**src/rtl/udcount_bcd_n.sv**
```systemverilog
// udcount_bcd_n -- N-digit cascaded BCD up/down counter
//
// Purpose:
//   Counts up or down in BCD across DIGITS cascaded decade digits. The most
//   significant digit is limited to MAX_MSD, so a counter with DIGITS=2 and
//   MAX_MSD=5 counts modulo 60. Provides a synchronous clear, a parallel load
//   (clamped to legal BCD), a registered wrap pulse and a combinational
//   terminal-count flag for chaining.
//
// Parameters:
//   DIGITS   number of BCD digits (1..8), digit 0 least significant
//   MAX_MSD  largest value of the most significant digit (1..9)
//
// Ports:
//   clock   in   rising-edge clock
//   reset   in   asynchronous, active-low reset (q=0, carry=0)
//   enable  in   count enable
//   ud      in   direction: 0 = up, 1 = down
//   clear   in   synchronous clear (highest priority)
//   load    in   synchronous parallel load of din
//   din     in   load value, digit i at din[4i+3:4i]
//   q       out  count value, digit i at q[4i+3:4i]
//   carry   out  one-cycle pulse on wrap (or on a blocked step when saturating)
//   tc      out  enable & (at MAXV counting up, or at zero counting down)
//
// Build option:
//   UDCNT_SATURATE_EN  when defined, the counter holds at MAXV (up) or zero
//                      (down) instead of wrapping; carry pulses on each
//                      enabled edge spent at the held limit.

module udcount_bcd_n #(
    parameter int DIGITS  = 4,
    parameter int MAX_MSD = 9
) (
    input  logic                  clock,
    input  logic                  reset,
    input  logic                  enable,
    input  logic                  ud,
    input  logic                  clear,
    input  logic                  load,
    input  logic [4*DIGITS-1:0]   din,
    output logic [4*DIGITS-1:0]   q,
    output logic                  carry,
    output logic                  tc
);

    localparam int unsigned ND      = $unsigned(DIGITS);
    localparam logic [3:0]  MSD_TOP = 4'(MAX_MSD);

    logic [4*DIGITS-1:0] q_cnt;
    logic [4*DIGITS-1:0] q_ld;
    logic                all_top;
    logic                all_zero;
    logic                chain;
    logic                at_limit;
    logic [3:0]          d;
    logic [3:0]          d_in;
    logic [3:0]          lim;

    // Ripple the step condition upward: a digit steps only while every lower
    // digit sits at its roll-over value for the current direction.
    always_comb begin
        q_cnt    = q;
        q_ld     = '0;
        all_top  = 1'b1;
        all_zero = 1'b1;
        chain    = 1'b1;
        d        = '0;
        d_in     = '0;
        lim      = '0;
        for (int unsigned i = 0; i < ND; i++) begin
            d    = q[4*i +: 4];
            d_in = din[4*i +: 4];
            lim  = (i == ND - 1) ? MSD_TOP : 4'd9;

            q_ld[4*i +: 4] = (d_in > lim) ? lim : d_in;

            if (chain) begin
                if (!ud)
                    q_cnt[4*i +: 4] = (d == lim) ? 4'd0 : d + 4'd1;
                else
                    q_cnt[4*i +: 4] = (d == 4'd0) ? lim : d - 4'd1;
            end

            chain    = chain & (ud ? (d == 4'd0) : (d == lim));
            all_top  = all_top & (d == lim);
            all_zero = all_zero & (d == 4'd0);
        end
    end

    assign at_limit = ud ? all_zero : all_top;
    assign tc       = enable & at_limit;

    always_ff @(posedge clock or negedge reset) begin
        if (!reset) begin
            q     <= '0;
            carry <= 1'b0;
        end else if (clear) begin
            q     <= '0;
            carry <= 1'b0;
        end else if (load) begin
            q     <= q_ld;
            carry <= 1'b0;
        end else if (enable) begin
`ifdef UDCNT_SATURATE_EN
            if (at_limit) begin
                q     <= q;
                carry <= 1'b1;
            end else begin
                q     <= q_cnt;
                carry <= 1'b0;
            end
`else
            q     <= q_cnt;
            carry <= at_limit;
`endif
        end else begin
            carry <= 1'b0;
        end
    end

endmodule

```
**config.mk**
```make
export PLATFORM = asap7
export DESIGN_NAME = udcount_bcd_n
export DESIGN_NICKNAME = d
export VERILOG_FILES = /design/src/rtl/udcount_bcd_n.sv
export SDC_FILE = /design/constraint.sdc
export NUM_CORES = 1
export LEC_CHECK = 0
export ABC_CLOCK_PERIOD_IN_PS = 265
export BUFFER_PORTS_ARGS = -buffer_cell BUFx4_ASAP7_75t_R
export CORE_MARGIN = 1.5
export CORE_UTILIZATION = 50
export CORNER = TC
export DETAILED_ROUTE_END_ITERATION = 12
export PLACE_DENSITY = 0.74
export SETUP_SLACK_MARGIN = 50.0
export SLEW_MARGIN = 20
export SYNTH_ARGS = -nofsm -noshare
export SYNTH_HDL_FRONTEND = slang
export SYNTH_SLANG_ARGS = --single-unit
export TNS_END_PERCENT = 20
```
**constraint.sdc**
```tcl
# times in ps, capacitances in fF
create_clock -name clock -period 265 [get_ports clock]
set_input_delay 53 -clock clock [delete_from_list [all_inputs] [get_ports clock]]
set_output_delay 53 -clock clock [all_outputs]
set_load 1 [all_outputs]
```
# Yosys cells after proc, flatten, opt, wreduce, memory -nomap -nowiden

Index checks and enable logic that the tools add are counted.
W data, S select, Z words.

Output and inout bits: 18
Memory bits (read-only): 0
Memories kept: 0
Latch bits: 0
Bits of input ports: 22
Flip-flop bits (word level): 17
Memory bits (writable): 0

Magnitude comparators: 4
Mux-type cells: 29
Equality and inequality tests: 4
Add/sub/neg operators: 8
Multipliers: 0
Shifts and indexed selects: 0
Reduce and logical (&&, ||, !) cells: 11
Div/mod/pow operators: 0
Bitwise operators: 9

Operators with widths:

| kind                  | count |
|---|---|
| $mux W4               | 19 |
| $mux W16              | 3 |
| $add A4 B1 Y4 const B | 4 |
| $eq A4 B4 Y1 const B  | 4 |
| $gt A4 B4 Y1 const B  | 4 |
| $logic_not A4 Y1      | 4 |
| $sub A4 B1 Y4 const B | 4 |
| $reduce_bool A3 Y1    | 4 |
| $and A1 B1 Y1         | 9 |
| $mux W1               | 7 |
| $reduce_and A2 Y1     | 3 |

# Depth between registers and ports, before layout

Gate-level depths: netlist of run 1.

Depth in word-level cells: 8
Depth in mapped cells: 6
Gate-level depth less buffers: 5

# Worst setup path after synthesis of run 1

OpenSTA, ideal clock, no wires.

Kind: reg-to-reg
Start: reg q[0]
End: reg q[3]
Stages on the path, launching flop included: 7
Arrival: 230.8 ps
Slack: 8.3 ps
Period minus slack after synthesis: 256.7 ps
Path through: DFFASRHQNx1 BUFx3 OR3x1 OR3x1 OA211x2 AO21x1 AOI21x1

Cells in the longest elaborated chain, start to end: 6
Elaborated cells on any way between the ends: 10
Classes of those cells: add/sub (2); eq/ne (1); mux (6); reduce/logical (1)

Ends and longest elaborated chain:

| what                                        | RTL line | RTL |
|---|---|---|
| from (decl)                                 | 42       | `output logic [4*DIGITS-1:0] q,` |
| from (signal assigned)                      | 102      | `q <= q_ld;` |
| from (signal assigned)                      | 114      | `q <= q_cnt;` |
| $add A4 B1 Y4, or another cell as far along | 80       | `q_cnt[4*i +: 4] = (d == lim) ? 4'd0 : d + 4'd1;` |
| $mux W4 (on tied branches)                  | 80, 82   |  |
| $mux W4 *                                   | 79       | `if (!ud)` |
| $mux W16 *                                  | 104      | `end else if (enable) begin` |
| $mux W16 *                                  | 101      | `end else if (load) begin` |
| $mux W16 *                                  | 98       | `end else if (clear) begin` |

Every way passes the cells marked *; elsewhere a longest branch is shown, timed or not. The select of a mux whose other input is x is not followed.
A chain may end at the register's enable or synchronous reset.

# Final worst setup path of run 1

Start: reg q[7]
End: out tc

Cells in the longest elaborated chain, start to end: 6
Elaborated cells on any way between the ends: 10
Classes of those cells: eq/ne (1); mux (1); bitwise (7); reduce/logical (1)

Ends and longest elaborated chain:

| what                                                    | RTL line | RTL |
|---|---|---|
| $eq A4 B4 Y1 / $logic_not A4 Y1 (equally long branches) | 86, 87   |  |
| $and A1 B1 Y1 (on tied branches) (3 in a row)           | 86, 87   |  |
| $mux W1 *                                               | 91       | `assign at_limit = ud ? all_zero : all_top;` |
| $and A1 B1 Y1 *                                         | 92       | `assign tc = enable & at_limit;` |
| to (decl)                                               | 44       | `output logic tc` |

Every way passes the cells marked *; elsewhere a longest branch is shown, timed or not.

==> impl_metrics.env, run 1 <==
export IMPL_numCtsBuffers=3
export IMPL_final_cells=370
export IMPL_die_w_um=10.4
export IMPL_period_share_pct=117
export IMPL_async_reset_ff_share_pct=100
export IMPL_nets=341
export IMPL_io_buffers=39
export IMPL_synth_cell_area_um2=27.2
export IMPL_syn_inst=225
export IMPL_path_cells="OR3x1 -> OR5x1 -> INVx1 -> OA21x2 -> BUFx6f"
export IMPL_yosysTopAreaCellShare_pct=23.7
export IMPL_max_slew_margin_pct=79.6
export IMPL_synth_warnings=1
export IMPL_io_pins=40
export IMPL_die_y_um=10.4
export IMPL_htreeDepth=1
export IMPL_drt_pass1_iter_count=3
export IMPL_hold_path_class="input pin to async pin"
export IMPL_drv_slew=0
export IMPL_pre_cts_ws_ps=-5.84
export IMPL_yosysTopAreaCell="DFFASRHQNx1"
export IMPL_num_antenna_cells=0
export IMPL_worst_slack_ps=-44.0
export IMPL_final_setup_viol_count=2
export IMPL_synth_area_leaders="DFFASRHQNx1, NOR2x1, OA21x2"
export IMPL_cts_buffer_depth=2
export IMPL_wire_per_inst_um=1.80
export IMPL_grtUsageTotal_pct=7.54
export IMPL_power_mw=0.271
export IMPL_grt_pass1_wl_mm=1.09
export IMPL_power_density_nw_per_um2=6840
export IMPL_cts_tree="built"
export IMPL_antenna_left=0
export IMPL_synth_main_ff_cell="DFFASRHQNx1"
export IMPL_start_kind="flip-flop"
export IMPL_rrSetupSlack_ps=-1
export IMPL_status="complete, but fails checks"
export IMPL_synth_avg_cell_area_um2=0.121
export IMPL_grt_overflow_total=0
export IMPL_initial_core_util_pct=52.8
export IMPL_cp_slowest_cell="DFFASRHQNx1"
export IMPL_crit_fanout=3
export IMPL_clk_pin_slew_ps=31
export IMPL_cts_sinks=17
export IMPL_worstSetupPathType="flip-flop to primary output"
export IMPL_drt_iter0_markers=39
export IMPL_grt_setup_unrepaired="yes"
export IMPL_viasPerCell=6.84
export IMPL_power_leakage_nw=38.2
export IMPL_max_slew_worst_pin_slew_ps=65.4
export IMPL_final_hold_viol_count=0
export IMPL_grt_max_degree=18
export IMPL_rows=26
export IMPL_via_count=2531
export IMPL_place_congestion=0.537
export IMPL_routed_wl_um=667
export IMPL_insertion_delay_ps=46
export IMPL_ir_drop_v=0.00207
export IMPL_drc_errors=0
export IMPL_die_area_um2=108
export IMPL_hold_buffers=0
export IMPL_synth_ff_latch_count=17
export IMPL_setup_tns_ps=-45.0
export IMPL_max_stage_delay_ps=76
export IMPL_dp_cells=346
export IMPL_drive_gt1_share_pct=53.5
export IMPL_skew_ps=3.36
export IMPL_dp_final_hpwl_um=489
export IMPL_grt_pass1_vias=2347
export IMPL_synth_cell_types=36
export IMPL_fmax_mhz=3240
export IMPL_max_cap_viol_count=0
export IMPL_core_area_um2=51.6
export IMPL_cp_required_ps=212
export IMPL_fin_crit_ps=309
export IMPL_synth_seq_area_share_pct=23.7
export IMPL_syn_to_final_growth_pct=45.5
export IMPL_cts_root_buffer="BUFx2"
export IMPL_cp_data_arrival_time_ps=256
export IMPL_endpoint_kind="primary output"
export IMPL_violations="setup timing"
-- flip-flops by register name, summed over array words and instances (netlist names) --
name   count
carry      1
q         16
-- critical path, delay by kind of cell, from the launching register on --
family,cells,cell delay (ps)
AO/OA/AOI/OAI,1,24
buffers and inverters,2,28
flip-flops,1,76
AND/OR/NAND/NOR,2,82
-- cell usage after synthesis, types with 4 or more instances --
cell type	count
AND2x2	8
AND3x1	6
AND4x1	7
AO21x1	11
AO32x1	9
AOI21x1	7
BUFx2	10
BUFx3	8
DFFASRHQNx1	17
INVx1	23
NAND2x1	7
NOR2x1	20
OA211x2	12
OA21x2	15
OAI21x1	8
OR3x1	16
OR4x1	4
XNOR2x2	7
-- final timing paths --
path	cells after the start	end	from
setup / recovery	5	tc	q[7]
hold / removal	1	q[1]	reset
setup reg to reg	8	q[6]	q[4]
hold reg to reg	2	q[1]	q[1]
max in group asynchronous	1	q[5]	reset
min in group clock	2	q[5]	clear
-- cells by family after synthesis --
kind of cell,Yosys count,synth area share [%]
AND/OR/NAND/NOR,76,26.9
AO/OA/AOI/OAI,74,32.6
buffers and inverters,48,11.4
flip-flops,17,23.7
XOR/XNOR,9,5.30
other,1,0.161
-- report_power, final --
group          total [mW]  switching, mW  leakage, nW  internal, mW
clock              0.0407         0.0252        0.273        0.0154
combinational       0.166         0.0710         35.3        0.0948
sequential         0.0645        0.00672         2.64        0.0578
-- layout by cell type (no fill, tap or decap), types with 3 or more instances in the layout --
cell,synthesis,layout
AND2x2,8,7
AND3x1,6,6
AND4x1,7,7
AO21x1,11,11
AO31x2,3,3
AO32x1,9,9
AOI21x1,7,7
BUFx2,10,4
BUFx3,8,35
BUFx4,0,23
BUFx6f,1,35
DFFASRHQNx1,17,17
INVx1,23,11
INVx2,3,4
INVx3,0,3
INVx4,0,5
NAND2x1,7,6
NOR2x1,20,20
OA211x2,12,12
OA21x2,15,15
OAI21x1,8,8
OR3x1,16,16
OR4x1,4,4
TIEHIx1,1,17
XNOR2x2,7,7
-- layer usage --
metal  up-vias  GRT usage, %  wire (um)
M5           0          2.29         20
M3         177          15.5        334
M4          23          1.66         69
M6           0             0          0
M7           -             0          0
M1         969             -          -
M2        1362          16.8        243
-- layout make-up --
cell class              instances  area, um2
fillers                       282       12.0
well taps                      52       1.52
repair buffers                 95       11.0
inverters                      26       1.69
flip-flops and latches         17       6.44
clock buffers                   4      0.292
multi-input cells             159       17.9
tie cells                      17      0.744
-- through the flow --
stage          utilization, %  hold slack, ps  area, um2
4_1_cts                  76.0            6.49       39.2
2_1_floorplan               -            31.8       28.1
3_5_place_dp             67.6            62.1       34.9
5_1_grt                  76.8            5.40       39.6
3_3_place_gp             67.6            61.6       34.9
6_report                 76.8            6.31       39.6
-- repair_timing --
action,CTS,global route
cloned,0,0
setup buffers,18,2
setup endpoints to repair,33,33
pin swaps,38,25
resized for setup,91,9
(Power assumes the default switching activity.)
==> run 2, diff against run 1 <==
Settings changed: ABC_CLOCK_PERIOD_IN_PS 265 to 250, CORE_UTILIZATION 50 to 25, PLACE_DENSITY 0.74 to 0.49.
Clock period 265 ps to 250 ps, I/O delays scaled along.
==> impl_metrics.env, run 2 (synthesis gave the netlist of run 1 again) <==
export IMPL_status="complete, but fails checks"
export IMPL_violations="setup timing"
export IMPL_grt_max_degree=18
export IMPL_drive_gt1_share_pct=52.4
export IMPL_max_flop_register="q"
export IMPL_switching_share_pct=38.0
export IMPL_grtUsageTotal_pct=4.78
export IMPL_skew_ps=5.17
export IMPL_fin_crit_ps=304
export IMPL_cp_slowest_cell="DFFASRHQNx1"
export IMPL_r2r_start="q[4]"
export IMPL_final_cells=393
export IMPL_intPower_mw=0.172
export IMPL_max_stage_delay_ps=72
export IMPL_io_buffers=39
export IMPL_worstReg2RegEnd="q[15]"
export IMPL_final_hold_viol_count=0
export IMPL_rows=38
export IMPL_numCtsBuffers=3
export IMPL_power_frac_clock_pct=15.1
export IMPL_worst_slack_ps=-54.2
export IMPL_power_density_nw_per_um2=7000
export IMPL_power_leakage_nw=36.6
export IMPL_path_cells="OR4x1 -> OR5x1 -> INVx1 -> OA21x2 -> BUFx6f"
export IMPL_routed_wl_um=703
export IMPL_cp_required_ps=200
export IMPL_final_common_cell="BUFx3"
export IMPL_syn_to_final_growth_pct=45.5
export IMPL_largest_reg_flops=16
export IMPL_layout_common_cells="BUFx3, BUFx6f, BUFx4"
export IMPL_ir_drop_v=0.00258
export IMPL_worstSetupPathType="flip-flop to primary output"
export IMPL_drv_slew=0
export IMPL_dp_final_hpwl_um=552
export IMPL_r2r_worst_path_cells=7
export IMPL_rrSetupSlack_ps=-24
export IMPL_grt_overflow_total=0
export IMPL_insertion_delay_ps=46
export IMPL_grt_setup_unrepaired="yes"
export IMPL_combPwrFrac_pct=60.4
export IMPL_die_y_um=13.4
export IMPL_period_share_pct=122
export IMPL_max_slew_margin_pct=79.1
export IMPL_post_route_util_pct=37.0
export IMPL_final_setup_viol_count=14
export IMPL_grt_pass1_vias=2246
export IMPL_seq_power_share_pct=24.5
export IMPL_dp_cells=374
export IMPL_clk_pin_slew_ps=32
export IMPL_use_m2_pct=11.8
export IMPL_nets=340
export IMPL_drt_pass1_iter_count=3
export IMPL_die_w_um=13.4
export IMPL_crit_fanout=3
export IMPL_cts_buffer_depth=2
export IMPL_drt_iter0_markers=47
export IMPL_die_area_um2=180
export IMPL_p_sw_mw=0.105
export IMPL_wire_per_inst_um=1.79
export IMPL_start_kind="flip-flop"
export IMPL_endpoint_kind="primary output"
export IMPL_fillers=569
export IMPL_cts_tree="built"
export IMPL_max_cap_viol_count=0
export IMPL_io_pins=40
export IMPL_hold_path_class="input pin to async pin"
export IMPL_cts_sinks=17
export IMPL_grt_busiest_layer="M2"
export IMPL_reg_largest_list="q: 16 flops, carry: 1 flops"
export IMPL_drc_errors=0
export IMPL_gr_usage_m3_pct=8.86
export IMPL_grt_pass1_wl_mm=1.13
export IMPL_place_congestion=0.541
export IMPL_via_count=2384
export IMPL_use_m4_pct=1.47
export IMPL_viasPerCell=6.07
export IMPL_fmax_mhz=3290
export IMPL_initial_core_util_pct=25.5
export IMPL_htreeDepth=1
export IMPL_cts_root_buffer="BUFx2"
export IMPL_max_slew_worst_pin_slew_ps=67.0
export IMPL_antenna_left=0
export IMPL_core_area_um2=107
export IMPL_num_antenna_cells=0
export IMPL_cp_data_arrival_time_ps=254
==> run 2: what timing repair did <==
item                                    4_1_cts  5_1_grt
resized for setup                            62       10
endpoints found under the hold margin         0        1
setup buffers                                12        2
pin swaps                                     9       10
hold buffers                                  0        1
endpoints found under the setup margin       33       34
==> run 2: stage by stage <==
stage	worst slack, ps	total power [mW]	TNS [ps]	hold WS [ps]	instance area (um2)
floorplan	-4.51	0.170	-7.14	28.8	28.1
global placement	-16.2	0.215	-140	58.8	36.0
detailed placement	-17.8	0.215	-153	58.5	36.0
CTS	-56.9	0.275	-225	1.36	38.9
global route	-63.6	0.289	-366	15.3	39.6
finish	-54.2	0.277	-249	16.6	39.6
==> run 2: worst max-delay path by stage <==
stage,startpoint,to,slack (ps),cells after the start
4_1_cts,q[3],tc,-57,5
5_1_grt,q[3],tc,-64,5
3_3_place_gp,ud,tc,-16,6
3_5_place_dp,ud,q[5],-18,7
6_report,q[3],tc,-54,5
2_1_floorplan,q[8],q[11],-5,6
==> run 2: worst max-delay path, delay by kind of cell, from the launching register on <==
| family | cells | cell delay [ps] |
|---|---|---|
| buffers and inverters | 2 | 27 |
| flip-flops | 1 | 72 |
| AO/OA/AOI/OAI | 1 | 24 |
| AND/OR/NAND/NOR | 2 | 85 |
==> run 2: area by class of cell <==
cell class / count / area, um2 / share of cell area (%)
multi-input cells: 159 / 17.9 / 45.3
repair buffers: 94 / 10.4 / 26.2
flip-flops and latches: 17 / 6.44 / 16.3
well taps: 76 / 2.22 / 5.59
inverters: 26 / 1.59 / 4.01
tie cells: 17 / 0.744 / 1.88
clock buffers: 4 / 0.292 / 0.736
==> run 2: layer usage <==
metal  routed length, um  vias up
M1                     -      966
M2                   303     1282
M3                   319      118
M4                    60       18
M5                    21        0
M6                     0        0
M7                     0        -
==> run 2: power by group through the flow <==
| stage | clock [mW] | combinational [mW] | sequential (mW) |
|---|---|---|---|
| after global placement | 0 | 0.145 | 0.0698 |
| after detailed placement | 0 | 0.145 | 0.0698 |
| after global routing | 0.0458 | 0.175 | 0.0683 |
| after floorplan | 0 | 0.103 | 0.0669 |
| after CTS | 0.0434 | 0.164 | 0.0677 |
| final | 0.0420 | 0.167 | 0.0678 |
==> run 3, diff against run 2 <==
Settings changed: CTS_BUF_LIST from default to BUFx8_ASAP7_75t_R.
==> impl_metrics.env, run 3 (synthesis gave the netlist of run 1 again) <==
export IMPL_status="complete, but fails checks"
export IMPL_violations="setup timing"
export IMPL_wl_m3_um=320
export IMPL_via_count=2403
export IMPL_reg_largest_list="q: 16 flops, carry: 1 flops"
export IMPL_io_buffers=39
export IMPL_antenna_left=0
export IMPL_dp_final_hpwl_um=552
export IMPL_syn_to_final_growth_pct=43.0
export IMPL_grt_pass1_vias=2216
export IMPL_wl_m4_um=51
export IMPL_intPower_mw=0.195
export IMPL_place_congestion=0.541
export IMPL_p_sw_mw=0.105
export IMPL_fin_crit_ps=298
export IMPL_cp_required_ps=200
export IMPL_io_pins=40
export IMPL_multi_input_area_um2=17.7
export IMPL_switching_share_pct=35.1
export IMPL_viasPerCell=6.23
export IMPL_regArea_um2=6.44
export IMPL_max_slew_margin_pct=78.0
export IMPL_endpoint_kind="primary output"
export IMPL_drive_gt1_share_pct=50.3
export IMPL_clk_pin_slew_ps=15
export IMPL_fmax_mhz=3360
export IMPL_drc_errors=0
export IMPL_numCtsBuffers=3
export IMPL_drt_pass1_iter_count=2
export IMPL_seq_power_share_pct=22.8
export IMPL_grt_max_degree=18
export IMPL_period_share_pct=119
export IMPL_core_area_um2=107
export IMPL_crit_fanout=3
export IMPL_cts_sinks=17
export IMPL_largest_reg_flops=16
export IMPL_final_common_cell="BUFx3"
export IMPL_worst_slack_ps=-48.0
export IMPL_hold_path_class="input pin to async pin"
export IMPL_grt_setup_unrepaired="yes"
export IMPL_cts_root_buffer="BUFx8"
export IMPL_power_density_nw_per_um2=7720
export IMPL_initial_core_util_pct=25.5
export IMPL_insertion_delay_ps=45
export IMPL_wl_m2_um=305
export IMPL_die_w_um=13.4
export IMPL_die_area_um2=180
export IMPL_worstSetupPathType="flip-flop to primary output"
export IMPL_ir_drop_v=0.00311
export IMPL_final_hold_viol_count=0
export IMPL_power_mw=0.300
export IMPL_drv_slew=0
export IMPL_max_cap_viol_count=0
export IMPL_cts_tree="built"
export IMPL_power_leakage_nw=35.5
export IMPL_setup_tns_ps=-179
export IMPL_num_antenna_cells=0
export IMPL_grt_pass1_wl_mm=1.11
export IMPL_power_frac_clock_pct=23.1
export IMPL_die_y_um=13.4
export IMPL_max_flop_register="q"
export IMPL_grt_overflow_total=0
export IMPL_routed_wl_um=698
export IMPL_htreeDepth=1
export IMPL_fillers=569
export IMPL_rows=38
export IMPL_wire_per_inst_um=1.81
export IMPL_grtUsageTotal_pct=4.74
export IMPL_drt_iter0_markers=75
export IMPL_cts_buffer_depth=2
export IMPL_skew_ps=2.45
export IMPL_max_slew_worst_pin_slew_ps=70.3
export IMPL_nets=333
export IMPL_start_kind="flip-flop"
export IMPL_combPwrFrac_pct=54.1
export IMPL_final_setup_viol_count=13
export IMPL_cp_data_arrival_time_ps=248
export IMPL_layout_common_cells="BUFx3, BUFx6f, BUFx4"
-- run 3: changes by cell type in the layout (fill, tap and decap cells not counted), sizes merged --
| cell | change |
|---|---|
| BUF | -8 |
| INV | +1 |
-- run 3: per-stage QoR --
| stage | util (%) | std cells | setup slack (ps) | hold slack, ps | instance area (um2) |
|---|---|---|---|---|---|
| detailed placement | 33.7 | 374 | -17.8 | 58.5 | 36.0 |
| global route | 36.4 | 386 | -55.1 | 7.25 | 38.9 |
| finish | 36.4 | 386 | -48.0 | 7.71 | 38.9 |
| floorplan | - | 241 | -4.51 | 28.8 | 28.1 |
| CTS | 36.2 | 385 | -49.8 | 8.87 | 38.8 |
| global placement | 33.7 | 374 | -16.2 | 58.8 | 36.0 |
-- run 3: critical path, stage by stage, from the launching register on --
cell,delay (ps)
DFFASRHQNx1,66
OR4x1,38
OR5x1,47
INVx1,10
OA21x2,24
BUFx6f,17
-- run 3: path summary, 6_finish.rpt --
check | cells after the start | to | slack, ps | startpoint
min reg2reg | 3 | q[9] | 97 | q[9]
max in group asynchronous | 1 | q[11] | 225 | reset
min in group clock | 2 | q[3] | 30 | clear
max | 5 | tc | -48 | q[3]
max reg2reg | 7 | q[5] | -18 | q[4]
min | 1 | q[1] | 8 | reset
-- run 3: what timing repair did --
item,CTS,global route
setup buffers,7,1
hold endpoints to repair,0,0
setup endpoints to repair,33,33
pin swaps,8,8
hold buffers,0,0
gates resized for setup,66,2
-- run 3: power groups by stage --
stage	logic (mW)	clock network, mW	registers [mW]
after CTS	0.162	0.0704	0.0686
after global routing	0.170	0.0733	0.0692
after global placement	0.145	0	0.0698
after detailed placement	0.145	0	0.0698
final	0.162	0.0693	0.0686
after floorplan	0.103	0	0.0669
-- run 3: per-layer routing --
layer	vias up	track usage [%]	part of all wire, %
M6	0	0	0
M5	0	1.26	2.9
M3	99	8.74	46
M4	20	1.45	7.3
M1	954	-	-
M7	-	0	0
M2	1330	11.7	44
-- run 3: area by class of cell --
class / count / area share (%)
inverters: 26 / 4.01
repair buffers: 87 / 24.9
well taps: 76 / 5.70
clock inverters: 1 / 0.112
tie cells: 17 / 1.91
clock buffers: 3 / 1.35
multi-input cells: 159 / 45.4
flip-flops and latches: 17 / 16.6
